**src/rtl/frame_watchdog.sv**
```systemverilog
// Frame-arrival watchdog: requests a fixed-width low-active reset when frames stop,
// waits a holdoff for the pipeline to restart, and latches a fault after repeated failures.
module frame_watchdog #(
    parameter int unsigned TIMEOUT_CYC = 10_000_000,
    parameter int unsigned PULSE_CYC   = 200,
    parameter int unsigned HOLDOFF_CYC = 50_000_000,
    parameter int unsigned MAX_RETRY   = 3,
    parameter int unsigned CNT_W       = 32
) (
    input  logic       clk_100,
    input  logic       rst_n,
    input  logic       enable,
    input  logic       frame_evt,
    output logic       rst_req_n,
    output logic       alive,
    output logic       fault,
    output logic [3:0] retry_cnt
);

    typedef enum logic [2:0] {
        StIdle,
        StArmed,
        StPulse,
        StHoldoff,
        StFault
    } state_e;

    localparam logic [CNT_W-1:0] TimeoutLast = CNT_W'(TIMEOUT_CYC - 1);
    localparam logic [CNT_W-1:0] PulseLast   = CNT_W'(PULSE_CYC - 1);
    localparam logic [CNT_W-1:0] HoldoffLast = CNT_W'(HOLDOFF_CYC - 1);
    localparam logic [3:0]       RetryMax    = 4'(MAX_RETRY);

    state_e           state_q, state_d;
    logic [CNT_W-1:0] cnt_q, cnt_d;
    logic [3:0]       retry_q, retry_d;
    logic             req_n_q, req_n_d;
    logic             alive_q, alive_d;
    logic             fault_q, fault_d;
    logic             evt_q, evt_d;
    logic             frame_edge;

    assign frame_edge = frame_evt & ~evt_q;

    always_comb begin
        state_d = state_q;
        cnt_d   = cnt_q;
        retry_d = retry_q;
        req_n_d = req_n_q;
        alive_d = alive_q;
        fault_d = fault_q;
        evt_d   = frame_evt;

        if (!enable) begin
            // Disabling always returns to a clean idle, truncating any active pulse.
            state_d = StIdle;
            cnt_d   = '0;
            retry_d = '0;
            req_n_d = 1'b1;
            alive_d = 1'b0;
            fault_d = 1'b0;
        end else begin
            case (state_q)
                StIdle: begin
                    req_n_d = 1'b1;
                    cnt_d   = '0;
                    state_d = StArmed;
                end
                StArmed: begin
                    if (frame_edge) begin
                        cnt_d   = '0;
                        retry_d = '0;
                        alive_d = 1'b1;
                    end else if (cnt_q == TimeoutLast) begin
                        alive_d = 1'b0;
                        cnt_d   = '0;
                        if (retry_q == RetryMax) begin
                            state_d = StFault;
                            fault_d = 1'b1;
                        end else begin
                            state_d = StPulse;
                            req_n_d = 1'b0;
                            retry_d = retry_q + 4'd1;
                        end
                    end else begin
                        cnt_d = cnt_q + 1'b1;
                    end
                end
                StPulse: begin
                    req_n_d = 1'b0;
                    if (cnt_q == PulseLast) begin
                        req_n_d = 1'b1;
                        cnt_d   = '0;
                        state_d = StHoldoff;
                    end else begin
                        cnt_d = cnt_q + 1'b1;
                    end
                end
                StHoldoff: begin
                    if (frame_edge) begin
                        state_d = StArmed;
                        cnt_d   = '0;
                        retry_d = '0;
                        alive_d = 1'b1;
                    end else if (cnt_q == HoldoffLast) begin
                        state_d = StArmed;
                        cnt_d   = '0;
                    end else begin
                        cnt_d = cnt_q + 1'b1;
                    end
                end
                StFault: begin
                    fault_d = 1'b1;
                    req_n_d = 1'b1;
                end
                default: begin
                    state_d = StIdle;
                    cnt_d   = '0;
                    req_n_d = 1'b1;
                end
            endcase
        end
    end

    always_ff @(posedge clk_100) begin
        if (!rst_n) begin
            state_q <= StIdle;
            cnt_q   <= '0;
            retry_q <= '0;
            req_n_q <= 1'b1;
            alive_q <= 1'b0;
            fault_q <= 1'b0;
            // A line already high when reset lifts must not look like a fresh frame.
            evt_q   <= 1'b1;
        end else begin
            state_q <= state_d;
            cnt_q   <= cnt_d;
            retry_q <= retry_d;
            req_n_q <= req_n_d;
            alive_q <= alive_d;
            fault_q <= fault_d;
            evt_q   <= evt_d;
        end
    end

    assign rst_req_n = req_n_q;
    assign alive     = alive_q;
    assign fault     = fault_q;
    assign retry_cnt = retry_q;

endmodule
```
**config.mk**
```make
export PLATFORM = asap7
export DESIGN_NAME = frame_watchdog
export DESIGN_NICKNAME = d
export VERILOG_FILES = /design/src/rtl/frame_watchdog.sv
export SDC_FILE = /design/constraint.sdc
export NUM_CORES = 1
export LEC_CHECK = 0
export ABC_AREA = 0
export BUFFER_PORTS_ARGS = -buffer_cell BUFx2_ASAP7_75t_R
export CAP_MARGIN = 15
export CORE_ASPECT_RATIO = 1.5
export CORE_MARGIN = 1
export CORE_UTILIZATION = 50
export CORNER = BC
export DETAILED_ROUTE_END_ITERATION = 12
export PLACE_DENSITY = 0.69
export RECOVER_POWER = 100
export SETUP_SLACK_MARGIN = 20.0
export SLEW_MARGIN = 10
export SYNTH_ARGS = -nofsm -noshare
export SYNTH_HDL_FRONTEND = slang
export SYNTH_SLANG_ARGS = --single-unit
export TNS_END_PERCENT = 5
```
**constraint.sdc**
```tcl
# times in ps, capacitances in fF
create_clock -name clk_100 -period 630 [get_ports clk_100]
set_clock_uncertainty 20 [all_clocks]
set_input_delay 63 -clock clk_100 [delete_from_list [all_inputs] [get_ports clk_100]]
set_output_delay 63 -clock clk_100 [all_outputs]
set_load 5 [all_outputs]
```
After elaboration in Yosys (flattened, before gate mapping)
Cells that the tools add are included.

cells by class
  bitwise operators = 4
  equal/unequal tests = 17
  $add $sub $neg = 2
  reductions and logical operators = 9
  muxes and demuxes = 31

operators by type and width
  operator                                                            number
  32-bit 2-to-1 mux                                                   5
  32-bit case mux with 4 select lines                                 1
  32-bit by 1-bit adder with 32-bit output (second input constant)    1
  32-bit by 24-bit == test with 1-bit output (second input constant)  1
  32-bit by 26-bit == test with 1-bit output (second input constant)  1
  32-bit by 8-bit == test with 1-bit output (second input constant)   1
  3-bit 2-to-1 mux                                                    6
  4-bit 2-to-1 mux                                                    4
  3-bit case mux with 5 select lines                                  1
  2-bit inequality test (second input constant)                       6
  4-bit AND reduction                                                 3
  1-bit 2-to-1 mux                                                    10
  3-bit inequality test (second input constant)                       3
  4-bit case mux with 2 select lines                                  1
  3-bit by 2-bit == test with 1-bit output (second input constant)    2
  5-bit AND reduction                                                 1
  4-bit by 1-bit adder with 4-bit output (second input constant)      1
  4-bit by 2-bit == test with 1-bit output (second input constant)    1
  1-bit case mux with 2 select lines                                  2
  2-bit nonzero test                                                  2
  3-bit by 1-bit == test with 1-bit output (second input constant)    1
  3-bit == test (second input constant)                               1
  3-bit logical NOT                                                   1
  1-bit inverter                                                      3
  other kinds (4)                                                     4

word-level totals
  output and inout bits = 7
  word-level logic and storage cells = 70
  register bits after elaboration = 43
  input bits = 4

Logic depth before layout (Yosys ltp)
Gate-level depths: netlist (run 1).

  word-level depth = 5
  gate-level depth with buffers = 10
  mapped depth without buffers = 6

Worst setup path after synthesis (run 1)
Ideal clock, no wire load.

  kind = register to register
  start point = register cnt_q[1]
  end point = register cnt_q[31]
  data arrival time = 245.3 ps
  stages on the path, launching flop included = 10
  buffers on the path = 3
  period minus slack after synthesis = 273.8 ps
  slack = 356.2 ps
  cell sequence = DFFHQNx1 -> OR5x1 -> BUFx3 -> OR5x1 -> OR4x1 -> BUFx6f -> NAND3x2 -> BUFx6f -> AOI221x1 -> OA31x2

on the way
  longest elaborated chain between the ends = 4
  elaborated cells between the ends (all ways) = 10
  those cells by class = 1 x add/sub; 3 x eq/ne; 6 x mux

ends and longest elaborated chain
  element                                                           RTL line     source
  start, declared                                                   34           logic [CNT_W-1:0] cnt_q, cnt_d;
  start signal, assigned                                            136          cnt_q <= cnt_d;
  32-bit by 1-bit adder with 32-bit output (tied with other cells)  85, 95, 108
  32-bit 2-to-1 mux (on tied branches)                              104, 73
  32-bit 2-to-1 mux (on tied branches)                              99, 69
  32-bit case mux with 4 select lines (*)                           62           case (state_q)

Mark *: on every way between the ends. The rest lies on a longest branch, timed or not.
A chain may end at the register's enable or synchronous reset.

Final worst setup path (run 1)
  start point = register cnt_q[3]
  end point = register cnt_q[9]

Same word-level chain as after synthesis.

==> results_dict.tcl, run 1 <==
set metrics [dict create \
    dieArea_sq_um 122 \
    fin_crit_sh_pct 57.7 \
    drc 0 \
    cts.sinks 43 \
    slew_headroom_pct 58.7 \
    root_buffer "BUFx4" \
    first_iter_violations 68 \
    die_w_microns 9.36 \
    wl_m2_microns 275 \
    critPathKind "reg2reg" \
    path_max_fanout 21 \
    ys.flop_type "DFFHQNx1" \
    nFillCells 435 \
    setup_slack_ps 267 \
    first_pass_iters 4 \
    p_leak_uw 0.0249 \
    final.setup.tns_ps 0 \
    num_rows 40 \
    r2r_end "cnt_q[9]$_SDFFE_PN0N_" \
    cts.clk_slew.worst_paths_ps 19 \
    start_kind "flop" \
    cp_data_required_time_ps 653 \
    hpwlAfterDp_microns 555 \
    ant_nets 0 \
    cts-resized-gates 0 \
    wl_microns 792 \
    cts-htree-levels 2 \
    io_pins 11 \
    cts_tree "built" \
    grt_pass1_wl_microns 1270 \
    gr-total-overflow 0 \
    wl_per_cell_microns 1.96 \
    clock.fmax_mhz 2750 \
    clock_latency_ps 43 \
    ff_latch_area_sq_um 12.5 \
    grt.total_usage_pct 8.19 \
    r2r_slack_ps 267 \
    initial_utilization_pct 51.6 \
    arrival_ps 386 \
    first_global_vias 2740 \
    cts-hold-fix-buffers 0 \
    num_antenna_cells 0 \
    place_ws_ps 306 \
    setup_viol 0 \
    maxCapViolations 0 \
    dieHeight_microns 13.0 \
    power_density_nw_per_um2 4460 \
    status "finished, final reports clean" \
    fin_crit_ps 363 \
    grt_max_degree 47 \
    syn-cell-area_sq_um 40.6 \
    yosysWarnings 1 \
    cts_setup_buffers 0 \
    max-vdd-ir-drop_mv 1.84 \
    syn-instance-count 331 \
    area_growth_syn_to_layout_pct 4.20 \
    worst_pin_slew_ps 132 \
    synth.net_count 335 \
    final_nets 329 \
    drive_gt1_share_pct 21.8 \
    multiInputGateArea_sq_um 24.0 \
    io_buffers 10 \
    numCtsBuffers 5 \
    clock_path_buffers 2 \
    rsz0062_at_grt "false" \
    core_sq_um 78.7 \
    reg2reg_depth 6 \
    wl_m3_microns 449 \
    end_kind "flop" \
    slew_violations 0 \
    synth.yosys.seq_area_share_pct 30.9 \
    hold_depth 2 \
    min_to "evt_q$_SDFF_PN1_" \
    final_cell_mix "43 x INVx1, 43 x DFFHQNx1, 23 x AO32x1, 19 x OR3x1, 17 x AND3x1" \
    min_from "rst_n" \
    r2r_start "cnt_q[3]$_SDFFE_PN0N_" \
    viasPerCell 7.41 \
    ys_types 36 \
    synth-seq-cells 43 \
    hold_class "in2reg" \
    syn_avg_cell_area_sq_um 0.123 \
    vias 3000 \
    wl_m4_microns 49 \
    place_congestion 0.581 \
    ys_async_sr_fraction_pct 0 \
    hold_viol_final 0 \
]
-- layout make-up --
type                    count  area share [%]
inverters                  43            4.44
clock buffers               7            2.03
repair buffers             10            1.72
flip-flops and latches     43            29.6
multi-input cells         222            56.7
well taps                  80            5.51
-- through the flow --
stage / instances / power, uW / utilization [%] / hold WS [ps] / instance area [sq um]
2_1_floorplan: 331 / 125 / - / 28.6 / 40.6
3_3_place_gp: 398 / 125 / 52.9 / 24.1 / 41.7
3_5_place_dp: 398 / 125 / 52.9 / 23.4 / 41.7
4_1_cts: 405 / 190 / 54.0 / 5.90 / 42.5
5_1_grt: 405 / 193 / 53.8 / 5.53 / 42.3
6_report: 405 / 189 / 53.8 / 6.18 / 42.3
-- synthesized netlist by cell type (6+ instances only) --
master    instances  area [sq um]
AND3x1           17          1.49
DFFHQNx1         43          12.5
INVx1            43          1.88
XNOR2x2           7          1.12
OR4x1            15          1.53
AND4x1           13          1.33
NOR2x1           14          1.22
AO32x1           23          2.68
OR3x1            19          1.66
NAND2x1          14          1.22
OA211x2          10          1.17
OR2x2            11         0.962
AO21x1           10         0.875
OAI21x1          10          1.17
AND2x2           11         0.962
NOR3x1            7          1.12
BUFx2            15          1.09
OA21x2           11          1.12
OR5x1             6         0.700
-- routing by layer --
layer	GRT usage [%]	share of wire [%]	vias up
M7	0	0	-
M6	0	0	0
M5	2.53	2.3	0
M4	1.78	6.2	16
M3	19.1	57	131
M2	16.0	35	1662
M1	-	-	1191
-- state kept, by name (all words and copies together) (netlist names) --
register / flops
cnt_q: 32
state_q: 3
alive: 1
evt_q: 1
fault: 1
retry_cnt: 4
rst_req_n: 1
-- critical path, stage by stage (launching register included) --
cell	delay (ps)
DFFHQNx1	52
OR5x1	56
OR5x1	36
OR4x1	43
NAND3x1	52
NAND2x1	53
AO32x1	41
-- logic make-up (layout without fill, tap and decap cells) --
family | Yosys count | count (layout) | synth area share (%)
compound gates | 79 | 79 | 23.3
flops | 43 | 43 | 30.9
buf+inv | 66 | 60 | 9.62
simple gates | 135 | 135 | 33.0
xor+xnor | 8 | 8 | 3.19
-- report_power, final --
| part | switching, uW | leakage [uW] | internal (uW) | total (uW) |
|---|---|---|---|---|
| clock | 34.7 | 0.000696 | 33.6 | 68.3 |
| sequential | 0.777 | 0.00703 | 103 | 104 |
| combinational | 10.5 | 0.0171 | 6.39 | 16.9 |
| total | 46.0 | 0.0249 | 143 | 189 |
-- how the worst max path moves through the flow --
stage / cells past startpoint / start / endpoint
final: 6 / cnt_q[3]$_SDFFE_PN0N_ / cnt_q[9]$_SDFFE_PN0N_
after CTS: 6 / cnt_q[0]$_SDFFE_PN0N_ / cnt_q[9]$_SDFFE_PN0N_
after global placement: 6 / cnt_q[0]$_SDFFE_PN0N_ / cnt_q[9]$_SDFFE_PN0N_
after floorplan: 9 / cnt_q[1]$_SDFFE_PN0N_ / cnt_q[31]$_SDFFE_PN0N_
after global routing: 6 / cnt_q[3]$_SDFFE_PN0N_ / cnt_q[9]$_SDFFE_PN0N_
after detailed placement: 6 / cnt_q[0]$_SDFFE_PN0N_ / cnt_q[9]$_SDFFE_PN0N_
No activity file was read; power rests on OpenSTA's default activity.
==> run 2: changes to the inputs <==
--- a/config.mk
+++ b/config.mk
@@ -5,7 +5,7 @@
 export SDC_FILE = /design/constraint.sdc
 export NUM_CORES = 1
 export LEC_CHECK = 0
-export ABC_AREA = 0
+export ABC_AREA = 1
 export BUFFER_PORTS_ARGS = -buffer_cell BUFx2_ASAP7_75t_R
 export CAP_MARGIN = 15
 export CORE_ASPECT_RATIO = 1.5
@@ -13,7 +13,7 @@
 export CORE_UTILIZATION = 50
 export CORNER = BC
 export DETAILED_ROUTE_END_ITERATION = 12
-export PLACE_DENSITY = 0.69
+export PLACE_DENSITY = 0.71
 export RECOVER_POWER = 100
 export SETUP_SLACK_MARGIN = 20.0
 export SLEW_MARGIN = 10
==> constraint.sdc (replaced) <==
# times in ps, capacitances in fF
create_clock -name clk_100 -period 327 [get_ports clk_100]
set_clock_uncertainty 20 [all_clocks]
set_input_delay 32.7 -clock clk_100 [delete_from_list [all_inputs] [get_ports clk_100]]
set_output_delay 32.7 -clock clk_100 [all_outputs]
set_load 5 [all_outputs]
==> results_dict.tcl, run 2 <==
set metrics [dict create \
    final_area_sq_um 56.7 \
    cts.clk_slew.worst_paths_ps 22 \
    clock.fmax_mhz 3500 \
    wl_m4_microns 53 \
    cts-resized-gates 0 \
    drc 0 \
    power.switching_uw 105 \
    cts_tree "built" \
    hpwlAfterDp_microns 783 \
    vias 3620 \
    end_kind "flop" \
    viasPerCell 6.49 \
    clock_latency_ps 44 \
    grt.total_usage_pct 8.30 \
    synth_top_area_cell "DFFHQNx1" \
    r2r_start "cnt_q[0]$_SDFFE_PN0N_" \
    largest_register_ff_count 32 \
    fin_crit_sh_pct 87.5 \
    ys_async_sr_fraction_pct 0 \
    cts-hold-fix-buffers 5 \
    slew_violations 0 \
    yosysWarnings 1 \
    io_buffers 10 \
    arrival_ps 297 \
    synth_common_cells "82 x NAND2x1, 76 x NOR2x1, 49 x INVx1" \
    utilization_pct 54.2 \
    hold_class "in2reg" \
    fin_cells 558 \
    dp.cells 545 \
    root_buffer "BUFx4" \
    synth.yosys.seq_area_share_pct 23.2 \
    dieArea_sq_um 155 \
    final_cell_mix "83 x NAND2x1, 79 x NOR2x1, 49 x INVx1, 43 x OAI21x1, 43 x DFFHQNx1" \
    place_congestion 0.561 \
    ys.flop_type "DFFHQNx1" \
    cts_setup_buffers 0 \
    synth.most_common_cell "NAND2x1" \
    grt_pass1_wl_microns 1650 \
    synth.net_count 468 \
    internal_power_uw 289 \
    r2r_end "cnt_q[9]$_SDFFE_PN0N_" \
    syn-cell-area_sq_um 54.1 \
    reg2reg_depth 9 \
    wl_m3_microns 582 \
    power_frac_clock_pct 39.9 \
    hold_viol_final 0 \
    clock_path_buffers 2 \
    ys_types 26 \
    min_from "frame_evt" \
    place_area_sq_um 55.4 \
    area_growth_syn_to_layout_pct 4.71 \
    syn_avg_cell_area_sq_um 0.117 \
    syn-instance-count 464 \
    synth-seq-cells 43 \
    final.setup.tns_ps 0 \
    first_global_vias 3470 \
    wl_per_cell_microns 1.81 \
    numCtsBuffers 5 \
    synth_top_area_share_pct 23.2 \
    power_density_nw_per_um2 6950 \
    critPathKind "reg2reg" \
    num_rows 46 \
    drive_gt1_share_pct 17.2 \
    seq_power_share_pct 50.7 \
    setup_slack_ps 41.0 \
    crit_end "cnt_q[9]$_SDFFE_PN0N_" \
    fin_crit_ps 286 \
    grt_max_degree 35 \
    synthTopCellsByArea "DFFHQNx1 23%, NAND2x1 13%, NOR2x1 12%" \
    path_max_fanout 34 \
    die_w_microns 10.5 \
    wl_m2_microns 359 \
    status "finished, final reports clean" \
    nFillCells 602 \
    slew_headroom_pct 69.7 \
    max-vdd-ir-drop_mv 2.53 \
    p_comb_share_pct 9.4 \
    wl_microns 1010 \
    dieHeight_microns 14.7 \
    p_leak_uw 0.0332 \
    worst_pin_slew_ps 97.0 \
    first_iter_violations 27 \
    setup_viol 0 \
    largest-register "cnt_q" \
    cts.sinks 43 \
    gr-total-overflow 0 \
    critPathLaunch "cnt_q[0]$_SDFFE_PN0N_" \
    r2r_slack_ps 41 \
    place_ws_ps 69.9 \
    layout_commonest_cell "NAND2x1" \
    first_pass_iters 2 \
    num_antenna_cells 0 \
    maxCapViolations 0 \
    ant_nets 0 \
    rsz0062_at_grt "false" \
    start_kind "flop" \
    cts-htree-levels 2 \
    core_sq_um 105 \
    io_pins 11 \
    initial_utilization_pct 51.7 \
    p_sw_share_pct 26.6 \
    cp_data_required_time_ps 338 \
    final_nets 469 \
]
-- run 2: changes by cell type after synthesis, moves of 23 or more --
cell     change
AO32x1      -23
AOI21x1     +38
NAND2x1     +68
NOR2x1      +62
OAI21x1     +33
XOR2x2      +24
-- run 2: cells by family after synthesis --
logic type | synth area share (%)
flops | 23.2
buf+inv | 9.43
simple gates | 38.6
compound gates | 21.1
xor+xnor | 7.70
-- run 2: layer usage --
| metal | vias up | global-route usage, % | part of all wire, % |
|---|---|---|---|
| M1 | 1470 | - | - |
| M2 | 2005 | 16.5 | 35 |
| M3 | 133 | 19.8 | 58 |
| M4 | 12 | 1.31 | 5.2 |
| M5 | 0 | 1.87 | 1.5 |
| M6 | 0 | 0 | 0 |
| M7 | - | 0 | 0 |
-- run 2: worst min path at each step --
| stage | to | slack (ps) | cells past startpoint |
|---|---|---|---|
| floorplan | evt_q$_SDFF_PN1_ | 8 | 1 |
| global placement | fault$_SDFFE_PN0P_ | 16 | 1 |
| detailed placement | fault$_SDFFE_PN0P_ | 17 | 1 |
| CTS | evt_q$_SDFF_PN1_ | 0.8 | 5 |
| global route | evt_q$_SDFF_PN1_ | 1 | 5 |
| finish | evt_q$_SDFF_PN1_ | 0.1 | 5 |
-- run 2: final cells by class --
cell class                 count  area (sq um)  share of cell area [%]
tap                           92          2.68                    4.73
multi-input combinational    343          36.2                    64.0
clock inverter                 2         0.146                   0.257
inverter                      50          2.29                    4.04
clock buffer                   6         0.948                    1.67
timing repair buffer          22          1.82                    3.22
sequential                    43          12.5                    22.1
-- run 2: critical path: stages, from the launching register on --
cell	delay, ps
DFFHQNx1	53
NOR2x1	27
NAND2x1	27
NOR2x1	32
NAND2x2	19
NOR3x1	16
OAI21x1	12
BUFx6f	29
OAI21x1	14
AOI21x1	10
-- run 2: power groups by stage --
stage	Combinational [uW]	Clock [uW]	Sequential [uW]
floorplan	34.8	0	208
global placement	35.9	0	208
detailed placement	36.1	0	208
CTS	37.5	158	200
global route	38.5	163	200
finish	37.1	157	200
-- run 2: stage by stage --
stage               total power [uW]  hold slack (ps)
detailed placement               244             16.6
global route                     401             1.45
floorplan                        243             8.42
finish                           394            0.108
global placement                 244             16.5
CTS                              395            0.786
==> run 3: changes to the inputs <==
--- a/config.mk
+++ b/config.mk
@@ -13,6 +13,7 @@
 export CORE_UTILIZATION = 50
 export CORNER = BC
 export DETAILED_ROUTE_END_ITERATION = 12
+export MAX_ROUTING_LAYER = M5
 export PLACE_DENSITY = 0.71
 export RECOVER_POWER = 100
 export SETUP_SLACK_MARGIN = 20.0
==> results_dict.tcl, run 3 (synthesized netlist as in run 2, its figures left out) <==
set metrics [dict create \
    status "finished, final reports clean" \
    fin_crit_sh_pct 85.9 \
    hold_class "in2reg" \
    multiInputGateArea_sq_um 36.2 \
    dp.cells 545 \
    numCtsBuffers 5 \
    num_rows 46 \
    wl_microns 997 \
    wl_per_cell_microns 1.79 \
    grt.total_usage_pct 10.8 \
    clock.fmax_mhz 3560 \
    maxCapViolations 0 \
    critPathKind "reg2reg" \
    largest_register_ff_count 32 \
    slew_violations 0 \
    cts_setup_buffers 0 \
    top_layer_used "M5" \
    utilization_pct 53.9 \
    place_area_sq_um 55.4 \
    grt_max_degree 35 \
    io_pins 11 \
    setup_viol 0 \
    ff_latch_area_sq_um 12.5 \
    place_congestion 0.613 \
    final_cell_mix "83 x NAND2x1, 79 x NOR2x1, 49 x INVx1, 43 x OAI21x1, 43 x DFFHQNx1" \
    critPathLaunch "cnt_q[0]$_SDFFE_PN0N_" \
    cts.clk_slew.worst_paths_ps 18 \
    holdWs_ps 1.96 \
    clock_path_buffers 2 \
    r2r_end "cnt_q[9]$_SDFFE_PN0N_" \
    fin_crit_ps 281 \
    vias 3534 \
    first_iter_violations 53 \
    wl_m2_microns 351 \
    r2r_start "cnt_q[0]$_SDFFE_PN0N_" \
    ant_nets 0 \
    largest-register "cnt_q" \
    viasPerCell 6.34 \
    arrival_ps 292 \
    num_antenna_cells 0 \
    final_area_sq_um 56.4 \
    power_density_nw_per_um2 6530 \
    final.setup.tns_ps 0 \
    first_pass_iters 3 \
    initial_utilization_pct 51.7 \
    rsz0062_at_grt "false" \
    final_nets 469 \
    drive_gt1_share_pct 17.0 \
    max-vdd-ir-drop_mv 1.83 \
    reg2reg_depth 9 \
    hold_viol_final 0 \
    die_w_microns 10.5 \
    worst_pin_slew_ps 99.4 \
    p_leak_uw 0.0330 \
    wl_m4_microns 50 \
    path_max_fanout 34 \
    r2r_slack_ps 46 \
    cts.sinks 43 \
    end_kind "flop" \
    slew_headroom_pct 68.9 \
    crit_end "cnt_q[9]$_SDFFE_PN0N_" \
    core_sq_um 105 \
    fin_cells 557 \
    gr-total-overflow 0 \
    wl_m3_microns 583 \
    grt_pass1_wl_microns 1640 \
    first_global_vias 3448 \
    nFillCells 604 \
    root_buffer "BUFx4" \
    dieArea_sq_um 155 \
    area_growth_syn_to_layout_pct 4.28 \
    dieHeight_microns 14.7 \
    drc 0 \
    cts_tree "built" \
    cts-htree-levels 2 \
    min_from "frame_evt" \
    io_buffers 10 \
    start_kind "flop" \
    clock_latency_ps 44 \
    hpwlAfterDp_microns 775 \
    layout_commonest_cell "NAND2x1" \
    cp_data_required_time_ps 338 \
]
run 3: cell count changes in the layout (fill, tap and decap cells not counted), sizes merged:
cell and change:
INV -2, BUF +1
run 3: how the worst min path moves through the flow:
stage | end | depth (start not counted) | slack [ps]
2_1_floorplan | evt_q$_SDFF_PN1_ | 1 | 8
3_3_place_gp | fault$_SDFFE_PN0P_ | 1 | 16
3_5_place_dp | fault$_SDFFE_PN0P_ | 1 | 17
4_1_cts | evt_q$_SDFF_PN1_ | 5 | 1
5_1_grt | evt_q$_SDFF_PN1_ | 5 | 3
6_report | evt_q$_SDFF_PN1_ | 5 | 2
run 3: per-stage QoR:
step / setup slack [ps] / power, uW
6_report: 46.2 / 368
5_1_grt: 40.0 / 377
4_1_cts: 67.9 / 371
3_5_place_dp: 70.1 / 244
3_3_place_gp: 71.9 / 244
2_1_floorplan: 85.5 / 243
run 3: worst max-delay path: stages (launching register included):
cell	delay (ps)
DFFHQNx1	52
NOR2x1	27
NAND2x1	26
NOR2x1	32
NAND2x2	18
NOR3x1	16
OAI21x1	12
BUFx6f	29
OAI21x1	13
AOI21x1	10
run 3: what timing repair did:
action,in CTS,in global routing
hold buffers,5,0
hold endpoints to repair,3,0
resized for setup,0,0
run 3: area by class of cell:
type	count	share of cell area [%]
repair buffers	22	3.23
well taps	92	4.75
multi-input cells	343	64.2
clock buffers	7	1.52
flip-flops and latches	43	22.2
inverters	50	4.06
run 3: per-layer routing:
metal / global-route usage (%) / vias to the layer above
M1: - / 1468
M2: 16.1 / 1957
M3: 20.1 / 100
M4: 1.49 / 9
M5: 1.84 / 0
M6: - / 0
M7: - / -
run 3: power breakdown:
group | leakage (uW) | internal (uW) | switching, uW
Combinational | 0.0252 | 10.1 | 26.8
Sequential | 0.00703 | 199 | 1.44
Clock | 0.000696 | 64.7 | 66.5
